<file path="src/rtl/instr_encoder.sv">
// Generic FIFO used for the encoder output buffer.
// Data appears at the head one cycle after a push. Pushes are dropped when full; the caller gates with occupancy.
`ifndef INSTR_ENCODER_DEFS
`define INSTR_ENCODER_DEFS
`define OPCODE_WIDTH 6
`define FUNCT_WIDTH 6
`endif

module enc_fifo #(
    parameter int W     = 8,
    parameter int DEPTH = 2,
    parameter int PW    = (DEPTH > 1) ? $clog2(DEPTH) : 1,
    parameter int CW    = $clog2(DEPTH + 1)
) (
    input  logic          clk,
    input  logic          rst,
    input  logic          push_vld,
    input  logic [W-1:0]  push_dat,
    input  logic          pop_rdy,
    output logic          head_vld,
    output logic [W-1:0]  head_dat,
    output logic [CW-1:0] occupancy
);
    logic [W-1:0]  mem [DEPTH];
    logic [PW-1:0] wr_ptr;
    logic [PW-1:0] rd_ptr;
    logic          push;
    logic          pop;

    assign push     = push_vld && (occupancy < CW'(DEPTH));
    assign pop      = pop_rdy && (occupancy != '0);
    assign head_vld = (occupancy != '0);
    assign head_dat = mem[rd_ptr];

    function automatic logic [PW-1:0] ptr_inc(input logic [PW-1:0] p);
        return (p == PW'(DEPTH - 1)) ? '0 : p + PW'(1);
    endfunction

    always_ff @(posedge clk) begin
        if (push) begin
            mem[wr_ptr] <= push_dat;
        end
    end

    always_ff @(posedge clk or posedge rst) begin
        if (rst) begin
            wr_ptr    <= '0;
            rd_ptr    <= '0;
            occupancy <= '0;
        end else begin
            if (push) begin
                wr_ptr <= ptr_inc(wr_ptr);
            end
            if (pop) begin
                rd_ptr <= ptr_inc(rd_ptr);
            end
            case ({push, pop})
                2'b10:   occupancy <= occupancy + CW'(1);
                2'b01:   occupancy <= occupancy - CW'(1);
                default: occupancy <= occupancy;
            endcase
        end
    end
endmodule

// Encodes MIPS field sets into 32-bit words and streams them with sequential addresses to instruction memory.
// Latency 1 cycle accept-to-valid; e_o_ready comes from buffer occupancy only, so memory stalls back up after 2 words.
module instr_encoder #(
    parameter int IWIDTH    = 32,
    parameter int AWIDTH    = 5,
    parameter int IMM_WIDTH = 16,
    parameter int MAWIDTH   = 8
) (
    input  logic                     e_clk,
    input  logic                     e_rst,
    input  logic                     e_i_start,
    input  logic [MAWIDTH-1:0]       e_i_base_addr,
    input  logic                     e_i_valid,
    output logic                     e_o_ready,
    input  logic                     e_i_last,
    input  logic [`OPCODE_WIDTH-1:0] e_i_opcode,
    input  logic [`FUNCT_WIDTH-1:0]  e_i_funct,
    input  logic [AWIDTH-1:0]        e_i_addr_rs,
    input  logic [AWIDTH-1:0]        e_i_addr_rt,
    input  logic [AWIDTH-1:0]        e_i_addr_rd,
    input  logic [IMM_WIDTH-1:0]     e_i_imm,
    output logic                     e_o_valid,
    input  logic                     e_i_mem_ready,
    output logic [IWIDTH-1:0]        e_o_instr,
    output logic [MAWIDTH-1:0]       e_o_addr,
    output logic [MAWIDTH:0]         e_o_count,
    output logic                     e_o_err,
    output logic                     e_o_done
);
    localparam logic [`OPCODE_WIDTH-1:0] OP_RTYPE  = 6'h00;
    localparam logic [`OPCODE_WIDTH-1:0] OP_LOAD   = 6'h23;
    localparam logic [`OPCODE_WIDTH-1:0] OP_STORE  = 6'h2B;
    localparam logic [`OPCODE_WIDTH-1:0] OP_BRANCH = 6'h04;
    localparam logic [`FUNCT_WIDTH-1:0]  F_ADD = 6'h20;
    localparam logic [`FUNCT_WIDTH-1:0]  F_SUB = 6'h22;
    localparam logic [`FUNCT_WIDTH-1:0]  F_AND = 6'h24;
    localparam logic [`FUNCT_WIDTH-1:0]  F_OR  = 6'h25;
    localparam logic [`FUNCT_WIDTH-1:0]  F_XOR = 6'h26;
    localparam int DW = MAWIDTH + IWIDTH;
    localparam int CW = 2;

    typedef enum logic [1:0] {IDLE, ACTIVE, DRAIN} state_t;

    state_t             state;
    state_t             state_nxt;
    logic [MAWIDTH-1:0] wr_addr;
    logic [IWIDTH-1:0]  enc_word;
    logic               enc_bad;
    logic               accept;
    logic               pop;
    logic               head_vld;
    logic [DW-1:0]      head_dat;
    logic [CW-1:0]      occupancy;

    assign e_o_ready = (state == ACTIVE) && (occupancy < CW'(2));
    assign accept    = e_i_valid && e_o_ready;
    assign pop       = head_vld && e_i_mem_ready;
    assign e_o_valid = head_vld;
    // Outputs read as zero while the buffer is empty so reset leaves every output at 0.
    assign e_o_instr = head_vld ? head_dat[IWIDTH-1:0] : '0;
    assign e_o_addr  = head_vld ? head_dat[DW-1:IWIDTH] : '0;

    always_comb begin
        enc_word = '0;
        enc_bad  = 1'b0;
        case (e_i_opcode)
            OP_RTYPE: begin
                if (e_i_funct == F_ADD || e_i_funct == F_SUB || e_i_funct == F_AND ||
                    e_i_funct == F_OR  || e_i_funct == F_XOR) begin
                    enc_word = IWIDTH'({e_i_opcode, e_i_addr_rs, e_i_addr_rt, e_i_addr_rd,
                                        5'b0, e_i_funct});
                end else begin
                    enc_bad = 1'b1;
                end
            end
            OP_LOAD, OP_STORE, OP_BRANCH: begin
                enc_word = IWIDTH'({e_i_opcode, e_i_addr_rs, e_i_addr_rt, e_i_imm});
            end
            default: enc_bad = 1'b1;
        endcase
    end

    enc_fifo #(.W(DW), .DEPTH(2)) u_out_buf (
        .clk       (e_clk),
        .rst       (e_rst),
        .push_vld  (accept),
        .push_dat  ({wr_addr, enc_word}),
        .pop_rdy   (e_i_mem_ready),
        .head_vld  (head_vld),
        .head_dat  (head_dat),
        .occupancy (occupancy)
    );

    always_ff @(posedge e_clk or posedge e_rst) begin
        if (e_rst) begin
            state <= IDLE;
        end else begin
            state <= state_nxt;
        end
    end

    always_comb begin
        state_nxt = state;
        e_o_done  = 1'b0;
        case (state)
            IDLE: begin
                if (e_i_start) begin
                    state_nxt = ACTIVE;
                end
            end
            ACTIVE: begin
                if (accept && e_i_last) begin
                    state_nxt = DRAIN;
                end
            end
            DRAIN: begin
                if (occupancy == '0) begin
                    e_o_done  = 1'b1;
                    state_nxt = IDLE;
                end
            end
            default: state_nxt = IDLE;
        endcase
    end

    always_ff @(posedge e_clk or posedge e_rst) begin
        if (e_rst) begin
            wr_addr   <= '0;
            e_o_count <= '0;
            e_o_err   <= 1'b0;
        end else if (state == IDLE && e_i_start) begin
            wr_addr   <= e_i_base_addr;
            e_o_count <= '0;
            e_o_err   <= 1'b0;
        end else begin
            if (accept) begin
                wr_addr <= wr_addr + MAWIDTH'(1);
                if (enc_bad) begin
                    e_o_err <= 1'b1;
                end
            end
            if (pop) begin
                e_o_count <= e_o_count + (MAWIDTH+1)'(1);
            end
        end
    end
endmodule
</file>
<file path="config.mk">
export PLATFORM = ihp-sg13g2
export DESIGN_NAME = instr_encoder
export DESIGN_NICKNAME = d
export VERILOG_FILES = /design/src/rtl/instr_encoder.sv
export SDC_FILE = /design/constraint.sdc
export NUM_CORES = 1
export LEC_CHECK = 0
export BUFFER_PORTS_ARGS = -buffer_cell sg13g2_buf_2
export CORE_MARGIN = 35
export CORE_UTILIZATION = 50
export CTS_CLUSTER_DIAMETER = 60
export CTS_CLUSTER_SIZE = 4
export DETAILED_ROUTE_END_ITERATION = 10
export PLACE_DENSITY = 0.83
export SETUP_SLACK_MARGIN = 0.1
export SLEW_MARGIN = 20
export SYNTH_ARGS = -nofsm -noshare
export SYNTH_HDL_FRONTEND = slang
export SYNTH_HIERARCHICAL = 1
export SYNTH_SLANG_ARGS = --single-unit
</file>
<file path="constraint.sdc">
create_clock -name e_clk -period 1.3 [get_ports e_clk]
set_clock_uncertainty 0.15 [all_clocks]
set_input_delay 0.26 -clock e_clk [delete_from_list [all_inputs] [get_ports e_clk]]
set_output_delay 0.26 -clock e_clk [all_outputs]
set_load 0.1 [all_outputs]
</file>
==> metrics, run 1 <==
port bufs=109; CORE AREA=18230 um^2; Clk Latency, worst-skew pair=0.34 ns; largest family of logic cells by synthesized area=multiplexers; max-fanout violation count=1; critical path arrival=1.57 ns; run status=complete, but fails checks; hold path endpoint=u_out_buf/mem[1][20]; Switching Share=0.2778; RSZ-0062 raised after global routing=yes; # IOs=110; Worst Path Required=1.33 ns; Pwr per Cell Area=941.2 nW/um^2; # nets final=812; CTS clk-pin slew, worst paths=0.04 ns; yosys warns=4; antenna viol nets, final=0; ratio of cells with drive above 1 in the final layout=0.3307; FP Rows=35; post-synthesis simple-gate area fraction=0.1304; total track usage=0.06971; Die Width=208.0 um; gpl congestion=0.5401; mapped cell area=9517 um^2; Startpoint Class=register; internal power=10.38 mW; flops & latches, synth=104; worst vdd rail ir drop=0.01094 V; Synth top area share=0.5354; H-Tree Depth=4; root buf cell=buf_4; TritonCTS Buffers=17; post-synthesis mux area share=0.2309; FF-to-FF path depth=12; Residual DRC=0; Fill cells=561; Overflow after GRT=0; internal reg-to-reg setup slack=-0.24 ns; complex-gate fraction of the synthesized area=0.03107; beginning of the worst hold path=e_i_addr_rt[4]; post-route setup slack=-0.2377 ns; Area growth syn-to-layout=60.44%; max_slew headroom=0.8740; period utilisation layout=1.183; CP Capture Type=register; dpl cells=690; Die Y=208.0 um; CTS tree=done; antenna cells=0; DRT Wirelength=23960 um; min cycle time layout=1.538 ns; pre-CTS WS=-0.2721 ns; first-pass GRT wire length=33360 um; HPWL after DPL=17230 um; most common cell in the netlist=mux2_1; Mapped Avg Cell Area=20.87 um^2; Leak=385.5 nW; worst-path fanout max=3; Comb power frac=0.466; Final setup violation count=131; sw power=3.992 mW; Hold Crit Class=in2reg; xor/xnor share of the synthesized area=0.02898; CTS sink cnt=104; Max Root-Sink Buffers=2; Clk pwr share=0.127; worst setup path category=reg2reg; vias in the first global route=4418; Final Hold Vio Count=0; largest net degree at the start of global routing=17; terminus of the critical flop-to-flop path=u_out_buf/occupancy[0]; Via density=5.553; RR Startpoint=u_out_buf/occupancy[1]; Seq pwr share=0.407; footprint of the multi-input gates=4142 um^2; most frequent cells after synthesis=mux2_1 (120), dfrbpq_1 (104), and2_1 (51), o21ai_1 (26), inv_1 (18); Non-Filler Instances=768; DRT Pass-1 Iters=4; starting density of the core=0.5222; WL/cell=31.19 um; maxcap violations=0; via count=4265; synthesized instance count=456; cell taking the most area after synthesis=dfrbpq_1; register area share after synthesis=0.5354; final slew viol count=0; Worst Hold Depth=3; initial drt markers=283; failing checks=max-fanout violations, negative setup slack; Max Freq=650.3 MHz; Tapcells=0; Top FF cell, synth=dfrbpq_1; initial antenna violation count=0; actual slew at the worst max-slew pin=0.3159 ns; Synth cell types=36; Reg area=5106 um^2; die area=43250 um^2; ranking of synthesized cells by area=dfrbpq_1 (54%), mux2_1 (23%), and2_1 (4.9%), o21ai_1 (2.5%), xnor2_1 (1.7%)
-- placed cells by master, fill, tap and decap left out, drive strengths merged --
cell type / instances
nor3: 4
a21o: 2
nand2: 15
nand3: 8
xnor2: 11
a22oi: 1
tielo: 2
a21oi: 1
nand2b: 6
nor2b: 14
dfrbpq: 104
a221oi: 1
nand4: 7
and2: 51
mux2: 121
buf: 241
o21ai: 26
xor2: 8
dlygate4sd3: 9
nand3b: 1
or4: 2
inv: 26
nor2: 18
nor4: 4
or2: 3
and4: 2
tiehi: 80
-- metal layers --
metal | up-vias | track usage | wire [um]
Metal4 | 0 | 0.001018 | 764
Metal5 | - | 0 | 0
Metal1 | 2172 | - | -
Metal3 | 93 | 0.09688 | 9042
Metal2 | 2000 | 0.1911 | 14150
-- sequential cells by signal (all words and copies together), names as in the netlist --
name,count
e_o_count,9
e_o_err,1
state,2
u_out_buf/mem,80
u_out_buf/occupancy,2
u_out_buf/rd_ptr,1
u_out_buf/wr_ptr,1
wr_addr,8
-- how the worst max path moves through the flow --
stage,slack (ns),startpoint,end
finish,-0.24,u_out_buf/occupancy[1],u_out_buf/occupancy[0]
global route,-0.30,u_out_buf/occupancy[0],e_o_instr[18]
CTS,-0.23,u_out_buf/occupancy[1],e_o_instr[18]
detailed placement,-0.27,e_i_opcode[1],u_out_buf/mem[1][24]
global placement,-0.21,e_i_opcode[1],u_out_buf/mem[1][23]
floorplan,-0.31,state[0],e_o_done
-- final cells by class --
cell class              instances  share of cell area
clock buffers                  24             0.02900
clock inverters                 8            0.002852
inverters                      18            0.006417
multi-input cells             306              0.2713
flip-flops and latches        104              0.3344
tie cells                      82             0.03898
repair buffers                226              0.3171
-- through the flow --
step / hold slack, ns / power, mW / cell area (um^2) / setup TNS, ns / utilization
after floorplan: 0.1312 / 9.163 / 10360 / -5.315 / -
final: 0.04144 / 14.37 / 15270 / -22.97 / 0.8377
after detailed placement: 0.1591 / 10.93 / 13200 / -10.87 / 0.7241
after global routing: 0.01889 / 14.86 / 15270 / -30.96 / 0.8377
after global placement: 0.1441 / 10.77 / 13200 / -8.392 / 0.7241
after CTS: 0.01479 / 13.71 / 14690 / -14.99 / 0.8062
-- power by group through the flow --
| stage | Combinational (mW) | Clock (mW) | Sequential (mW) |
|---|---|---|---|
| after floorplan | 3.27 | 0 | 5.89 |
| after global placement | 4.96 | 0 | 5.80 |
| after detailed placement | 5.07 | 0 | 5.86 |
| after CTS | 6.05 | 1.84 | 5.81 |
| after global routing | 6.97 | 1.97 | 5.92 |
| final | 6.70 | 1.82 | 5.85 |
-- cell families (layout without fill, tap and decap cells) --
group                  count (synthesis)  count (layout)
other                                  2              82
AND/OR/NAND/NOR                      135             135
buffers and inverters                 44             276
flip-flops                           104             104
multiplexers                         121             121
AO/OA/AOI/OAI                         31              31
XOR/XNOR                              19              19
-- critical path: stages (launching register included) --
cell	delay, ns
dfrbpq_2	0.19
buf_2	0.08
buf_8	0.08
buf_8	0.07
nand2b_1	0.11
nor2_2	0.12
nand2b_2	0.08
buf_1	0.07
buf_1	0.06
buf_1	0.06
buf_2	0.08
mux2_2	0.14
o21ai_1	0.08
-- repair_timing --
| item | 4_1_cts | 5_1_grt |
|---|---|---|
| endpoints found under the setup margin | 102 | 149 |
| endpoints found under the hold margin | 9 | 0 |
| setup buffers | 25 | 12 |
| hold buffers | 9 | 0 |
| resized for setup | 74 | 46 |
| pin swaps | 30 | 18 |
Note: power is estimated with default switching activity, not from simulation.
==> inputs of run 2 (changes only) <==
- PLACE_DENSITY: 0.83 -> 0.8
- clock period: 1.3 -> 1.86 ns (I/O delays scaled with it)
==> run 2 against run 1 <==
Effect of this change: the run ends with max-fanout violations unresolved; flip-flop and latch count stayed put; sequential power is 30% lower; wire length is 16% lower; worst hold slack hardly changed; die area stayed put; setup slack better by 0.41 ns; critical path depth is 8 lower; utilization is 14 points lower; clock power is 34% lower; global-route usage is 0.83 points lower; critical path type is now reg2out; critical endpoint is now e_o_instr[26]; largest power group is now registers.
==> metrics, run 2 (same netlist as run 1, synthesis figures left out) <==
WL/cell=29.18 um; Die Y=208.0 um; via count=3778; CORE AREA=18230 um^2; Final Hold Vio Count=0; max FFs per register=80; RR Startpoint=u_out_buf/occupancy[1]; Leak=462.7 nW; most frequent cells in the layout=mux2_1 (120), dfrbpq_1 (102), buf_2 (83); top flop regs=u_out_buf/mem: 80 flops, e_o_count: 9 flops, wr_addr: 8 flops; H-Tree Depth=4; vias in the first global route=4221; Max Freq=593.9 MHz; failing checks=max-fanout violations; Top Layer Used=Metal4; # nets final=737; Setup TNS=0 ns; CP Capture Type=output pin; Residual DRC=0; Worst Path Required=1.34 ns; first-pass GRT wire length=29790 um; most common library cell in the layout ignoring fill and taps=mux2_1; antenna viol nets, final=0; Hold Crit Class=in2reg; worst stage delay on the critical path=0.24 ns; total track usage=0.06141; critical path depth in cells=4; run status=complete, but fails checks; Overflow after GRT=0; worst setup path category=reg2out; beginning of the worst hold path=e_i_base_addr[4]; Metal3 routed WL=8892 um; Tapcells=0; FF-to-FF path depth=7; DRT Pass-1 Iters=7; cells along the critical path=buf_4, mux2_1, and2_1, buf_16; root buf cell=buf_4; port bufs=109; ratio of cells with drive above 1 in the final layout=0.2464; Startpoint Class=register; hold path endpoint=wr_addr[4]; Final setup violation count=0; Die Width=208.0 um; crit path buf inv count=2; routed length on Metal2=10880 um; gpl congestion=0.5543; Via density=5.507; maxcap violations=0; worst vdd rail ir drop=0.01107 V; Area growth syn-to-layout=33.19%; Max Root-Sink Buffers=2; largest net degree at the start of global routing=17; actual slew at the worst max-slew pin=0.3979 ns; DRT Wirelength=20020 um; Worst Hold Depth=3; period utilisation layout=0.9053; final slew viol count=0; antenna cells=0; max-fanout violation count=1; internal reg-to-reg setup slack=0.27 ns; Clk Latency, worst-skew pair=0.34 ns; RSZ-0062 raised after global routing=yes; min cycle time layout=1.684 ns; initial drt markers=166; HPWL after DPL=16240 um; initial antenna violation count=0; footprint of the multi-input gates=4030 um^2; pre-CTS WS=0.02962 ns; cell class contributing the biggest share of worst-path delay=buffers and inverters; CTS sink cnt=104; starting density of the core=0.5222; Metal4 WL=244 um; Most flops, register=u_out_buf/mem; crit path max-delay cell type=dfrbpq_2; die area=43250 um^2; Pwr per Cell Area=665.3 nW/um^2; CTS clk-pin slew, worst paths=0.04 ns; # IOs=110; Fill cells=792; critical path arrival=1.16 ns; worst-path fanout max=8; CTS tree=done; post-route setup slack=0.1762 ns; FP Rows=35; max_slew headroom=0.8413; Reg area=5098 um^2; terminus of the critical flop-to-flop path=u_out_buf/mem[1][21]; TritonCTS Buffers=17
run 2: what timing repair did:
item                                    CTS  global route
resized for setup                        30            34
pin swaps                                 1             2
hold buffers                              0             0
setup buffers                             2             0
endpoints found under the setup margin   40            38
run 2: power by group:
part / total (mW) / switching, mW / internal, mW
clock network: 1.21 / 0.549 / 0.663
logic: 3.15 / 1.59 / 1.57
registers: 4.07 / 0.273 / 3.79
run 2: layer usage:
metal   GRT usage  vias to the layer above
Metal3    0.09946                       53
Metal2     0.1514                     1714
Metal4          0                        0
Metal5          0                        -
Metal1          -                     2011
run 2: metrics by stage:
stage | power (mW) | hold WS, ns | cells | instance area [um^2] | utilization
floorplan | 6.137 | 0.1313 | 536 | 10100 | -
global placement | 7.048 | 0.1469 | 659 | 11910 | 0.6534
detailed placement | 7.120 | 0.1552 | 659 | 11910 | 0.6534
CTS | 8.400 | 0.01875 | 686 | 12480 | 0.6846
global route | 8.772 | 0.01970 | 686 | 12680 | 0.6955
finish | 8.433 | 0.04151 | 686 | 12680 | 0.6955
run 2: final cells by class:
cell class / count / share of cell area
Timing Repair Buffer: 151 / 0.1908
Tie cell: 82 / 0.04695
Clock inverter: 8 / 0.003435
Multi-Input combinational cell: 306 / 0.3179
Clock buffer: 17 / 0.03092
Inverter: 18 / 0.007730
Sequential cell: 104 / 0.4022
run 2: how the worst max path moves through the flow:
| stage | start | end | slack, ns |
|---|---|---|---|
| 3_5_place_dp | e_i_opcode[1] | u_out_buf/mem[1][21] | 0.03 |
| 6_report | u_out_buf/rd_ptr | e_o_instr[26] | 0.18 |
| 3_3_place_gp | e_i_opcode[1] | u_out_buf/mem[1][22] | 0.13 |
| 2_1_floorplan | state[0] | e_o_done | 0.14 |
| 4_1_cts | u_out_buf/occupancy[0] | e_o_instr[17] | 0.12 |
| 5_1_grt | u_out_buf/rd_ptr | e_o_addr[0] | 0.07 |
run 2: worst register-to-register path, delay by kind of cell (launching register included):
family | cells | stage delay, ns
AND/OR/NAND/NOR | 3 | 0.43
multiplexers | 1 | 0.18
flip-flops | 1 | 0.20
buffers and inverters | 3 | 0.50
==> inputs of run 3 (changes only) <==
- SYNTH_HIERARCHICAL: 1 -> unset
==> run 3 against run 2 <==
Effect of this change: the flow still finishes with violations (max-fanout violations); critical path type unchanged; via count increased by 8.2%; sequential share of layout area increased by 0.85 points; sequential power fell by 5.9%; final area decreased by 7.7%; critical endpoint is now e_o_instr[20].
==> metrics, run 3 <==
HPWL after DPL=16430 um; final slew viol count=0; crit path max-delay cell type=dfrbpq_2; WL/cell=26.11 um; Max Freq=586.4 MHz; Top FF cell, synth=dfrbpq_1; Synth cell types=29; total track usage=0.06243; initial antenna violation count=0; flops & latches, synth=98; worst vdd rail ir drop=0.01140 V; max_slew headroom=0.8575; port bufs=108; FF-to-FF path depth=6; via count=4088; failing checks=max-fanout violations; Overflow after GRT=0; Mapped Avg Cell Area=16.53 um^2; yosys warns=1; Synth top area share=0.5358; Comb power frac=0.357; terminus of the critical flop-to-flop path=u_out_buf.mem[1][0]; beginning of the worst hold path=e_i_base_addr[0]; hold path endpoint=wr_addr[0]; antenna viol nets, final=0; Die Width=203.9 um; max-fanout violation count=1; Startpoint Class=register; dpl cells=740; min cycle time layout=1.705 ns; CTS clk-pin slew, worst paths=0.04 ns; Worst Path Required=1.34 ns; root buf cell=buf_4; # IOs=110; ratio of cells with drive above 1 in the final layout=0.2364; FP Rows=34; most common library cell in the layout ignoring fill and taps=nand2_1; # nets final=819; max FFs per register=74; Fill cells=839; most frequent cells in the layout=nand2_1 (117), dfrbpq_1 (95), buf_2 (79); design area=11700 um^2; Final Hold Vio Count=0; CP Capture Type=output pin; first-pass GRT wire length=29300 um; maxcap violations=0; Residual DRC=0; synthesized instance count=542; CORE AREA=17150 um^2; Clk pwr share=0.155; Most flops, register=u_out_buf.mem; internal power=5.367 mW; mapped cell area=8960 um^2; critical path arrival=1.18 ns; Die Y=203.9 um; H-Tree Depth=4; Seq pwr share=0.488; Pwr per Cell Area=671.1 nW/um^2; worst stage delay on the critical path=0.23 ns; RR Startpoint=state[0]; TritonCTS Buffers=17; most frequent cells after synthesis=nand2_1 (117), dfrbpq_1 (98), o21ai_1 (51), nand2b_1 (43), a21oi_1 (42); Leak=417.6 nW; Worst Hold Depth=3; post-route setup slack=0.1548 ns; RSZ-0062 raised after global routing=yes; vias in the first global route=4202; pre-CTS WS=0.05541 ns; run status=complete, but fails checks; starting density of the core=0.5224; die area=41560 um^2; Area growth syn-to-layout=30.62%; crit path buf inv count=3; Clk Latency, worst-skew pair=0.34 ns; sw power=2.487 mW; cell taking the most area after synthesis=dfrbpq_1; most common cell in the netlist=nand2_1; antenna cells=0; cells along the critical path=buf_2, buf_2, nand2b_1, a21oi_1, buf_8; Switching Share=0.3166; Cell Area, Placed=10590 um^2; Non-Filler Instances=774; Setup TNS=0 ns; register area share after synthesis=0.5358; actual slew at the worst max-slew pin=0.3572 ns; worst setup path category=reg2out; cell class contributing the biggest share of worst-path delay=buffers and inverters; internal reg-to-reg setup slack=0.36 ns; worst-path fanout max=8; cts-stage hold buffer count=0; CTS sink cnt=98; largest net degree at the start of global routing=17; CTS tree=done; Final setup violation count=0; DRT Pass-1 Iters=5; top flop regs=u_out_buf.mem: 74 flops, e_o_count: 9 flops, wr_addr: 8 flops; most used cell, CP=buf_2; ranking of synthesized cells by area=dfrbpq_1 (54%), nand2_1 (9.5%), o21ai_1 (5.2%), mux2_1 (4.9%), nand2b_1 (4.4%); Max Root-Sink Buffers=2; Via density=5.282; DRT Wirelength=20210 um; period utilisation layout=0.9168; gpl congestion=0.5373; Tapcells=0; initial drt markers=198; Hold Crit Class=in2reg
==> run 3: cell type report <==
class                           count  area [um^2]  area share
Tie cell                           75        544.3     0.04651
Multi-Input combinational cell    380         3747      0.3202
Clock buffer                       17        391.9     0.03349
Timing Repair Buffer              168         2018      0.1724
Inverter                           22        119.8     0.01023
Sequential cell                    98         4806      0.4107
Clock inverter                     14        76.20    0.006512
==> run 3: cells by family after synthesis <==
kind of cell / synth area share
AO/OA/AOI/OAI: 0.09984
XOR/XNOR: 0.03078
buffers and inverters: 0.05367
flip-flops: 0.5358
multiplexers: 0.04860
other: 0.001620
AND/OR/NAND/NOR: 0.2296
==> run 3: routing by layer <==
| layer | track usage | routed length (um) | share of wire | vias to the layer above |
|---|---|---|---|---|
| Metal4 | 0.0001033 | 300 | 0.015 | 2 |
| Metal3 | 0.1018 | 8811 | 0.44 | 52 |
| Metal5 | 0 | 28 | 0.0014 | - |
| Metal1 | - | - | - | 2230 |
| Metal2 | 0.1528 | 11070 | 0.55 | 1804 |
==> run 3: how the worst max path moves through the flow <==
stage                            from              endpoint  slack (ns)  cells past startpoint
6_report             u_out_buf.rd_ptr         e_o_instr[20]        0.15                      5
5_1_grt              u_out_buf.rd_ptr         e_o_instr[20]        0.08                      5
4_1_cts              u_out_buf.rd_ptr         e_o_instr[27]        0.09                      5
3_5_place_dp            e_i_opcode[5]  u_out_buf.mem[0][15]        0.06                      8
3_3_place_gp            e_i_opcode[5]  u_out_buf.mem[0][12]        0.13                      8
2_1_floorplan  u_out_buf.occupancy[1]         e_o_instr[27]        0.04                      6
==> run 3: metrics by stage <==
stage / total power [mW] / util / hold slack (ns)
3_3_place_gp: 6.218 / 0.6172 / 0.1218
6_report: 7.854 / 0.6824 / 0.04090
4_1_cts: 7.666 / 0.6652 / 0.02403
3_5_place_dp: 6.294 / 0.6176 / 0.1271
5_1_grt: 8.190 / 0.6824 / 0.02321
2_1_floorplan: 5.605 / - / 0.1121
==> run 3: worst register-to-register path, delay by kind of cell (launching register included) <==
kind | cells | stage delay [ns]
buffers and inverters | 2 | 0.32
muxes | 1 | 0.21
DFF | 1 | 0.21
and+or+nand+nor | 3 | 0.50
==> run 3: repair_timing <==
| action | CTS | global route |
|---|---|---|
| cloned | 0 | 0 |
| setup endpoints to repair | 39 | 39 |
| pin swaps | 1 | 5 |
| setup buffers | 0 | 3 |
| resized for setup | 58 | 42 |
==> run 3: power groups by stage <==
| stage | combinational [mW] | sequential (mW) | clock, mW |
|---|---|---|---|
| 6_report | 2.81 | 3.83 | 1.21 |
| 3_5_place_dp | 2.44 | 3.86 | 0 |
| 4_1_cts | 2.60 | 3.83 | 1.24 |
| 5_1_grt | 3.00 | 3.87 | 1.32 |
| 2_1_floorplan | 1.73 | 3.87 | 0 |
| 3_3_place_gp | 2.38 | 3.83 | 0 |
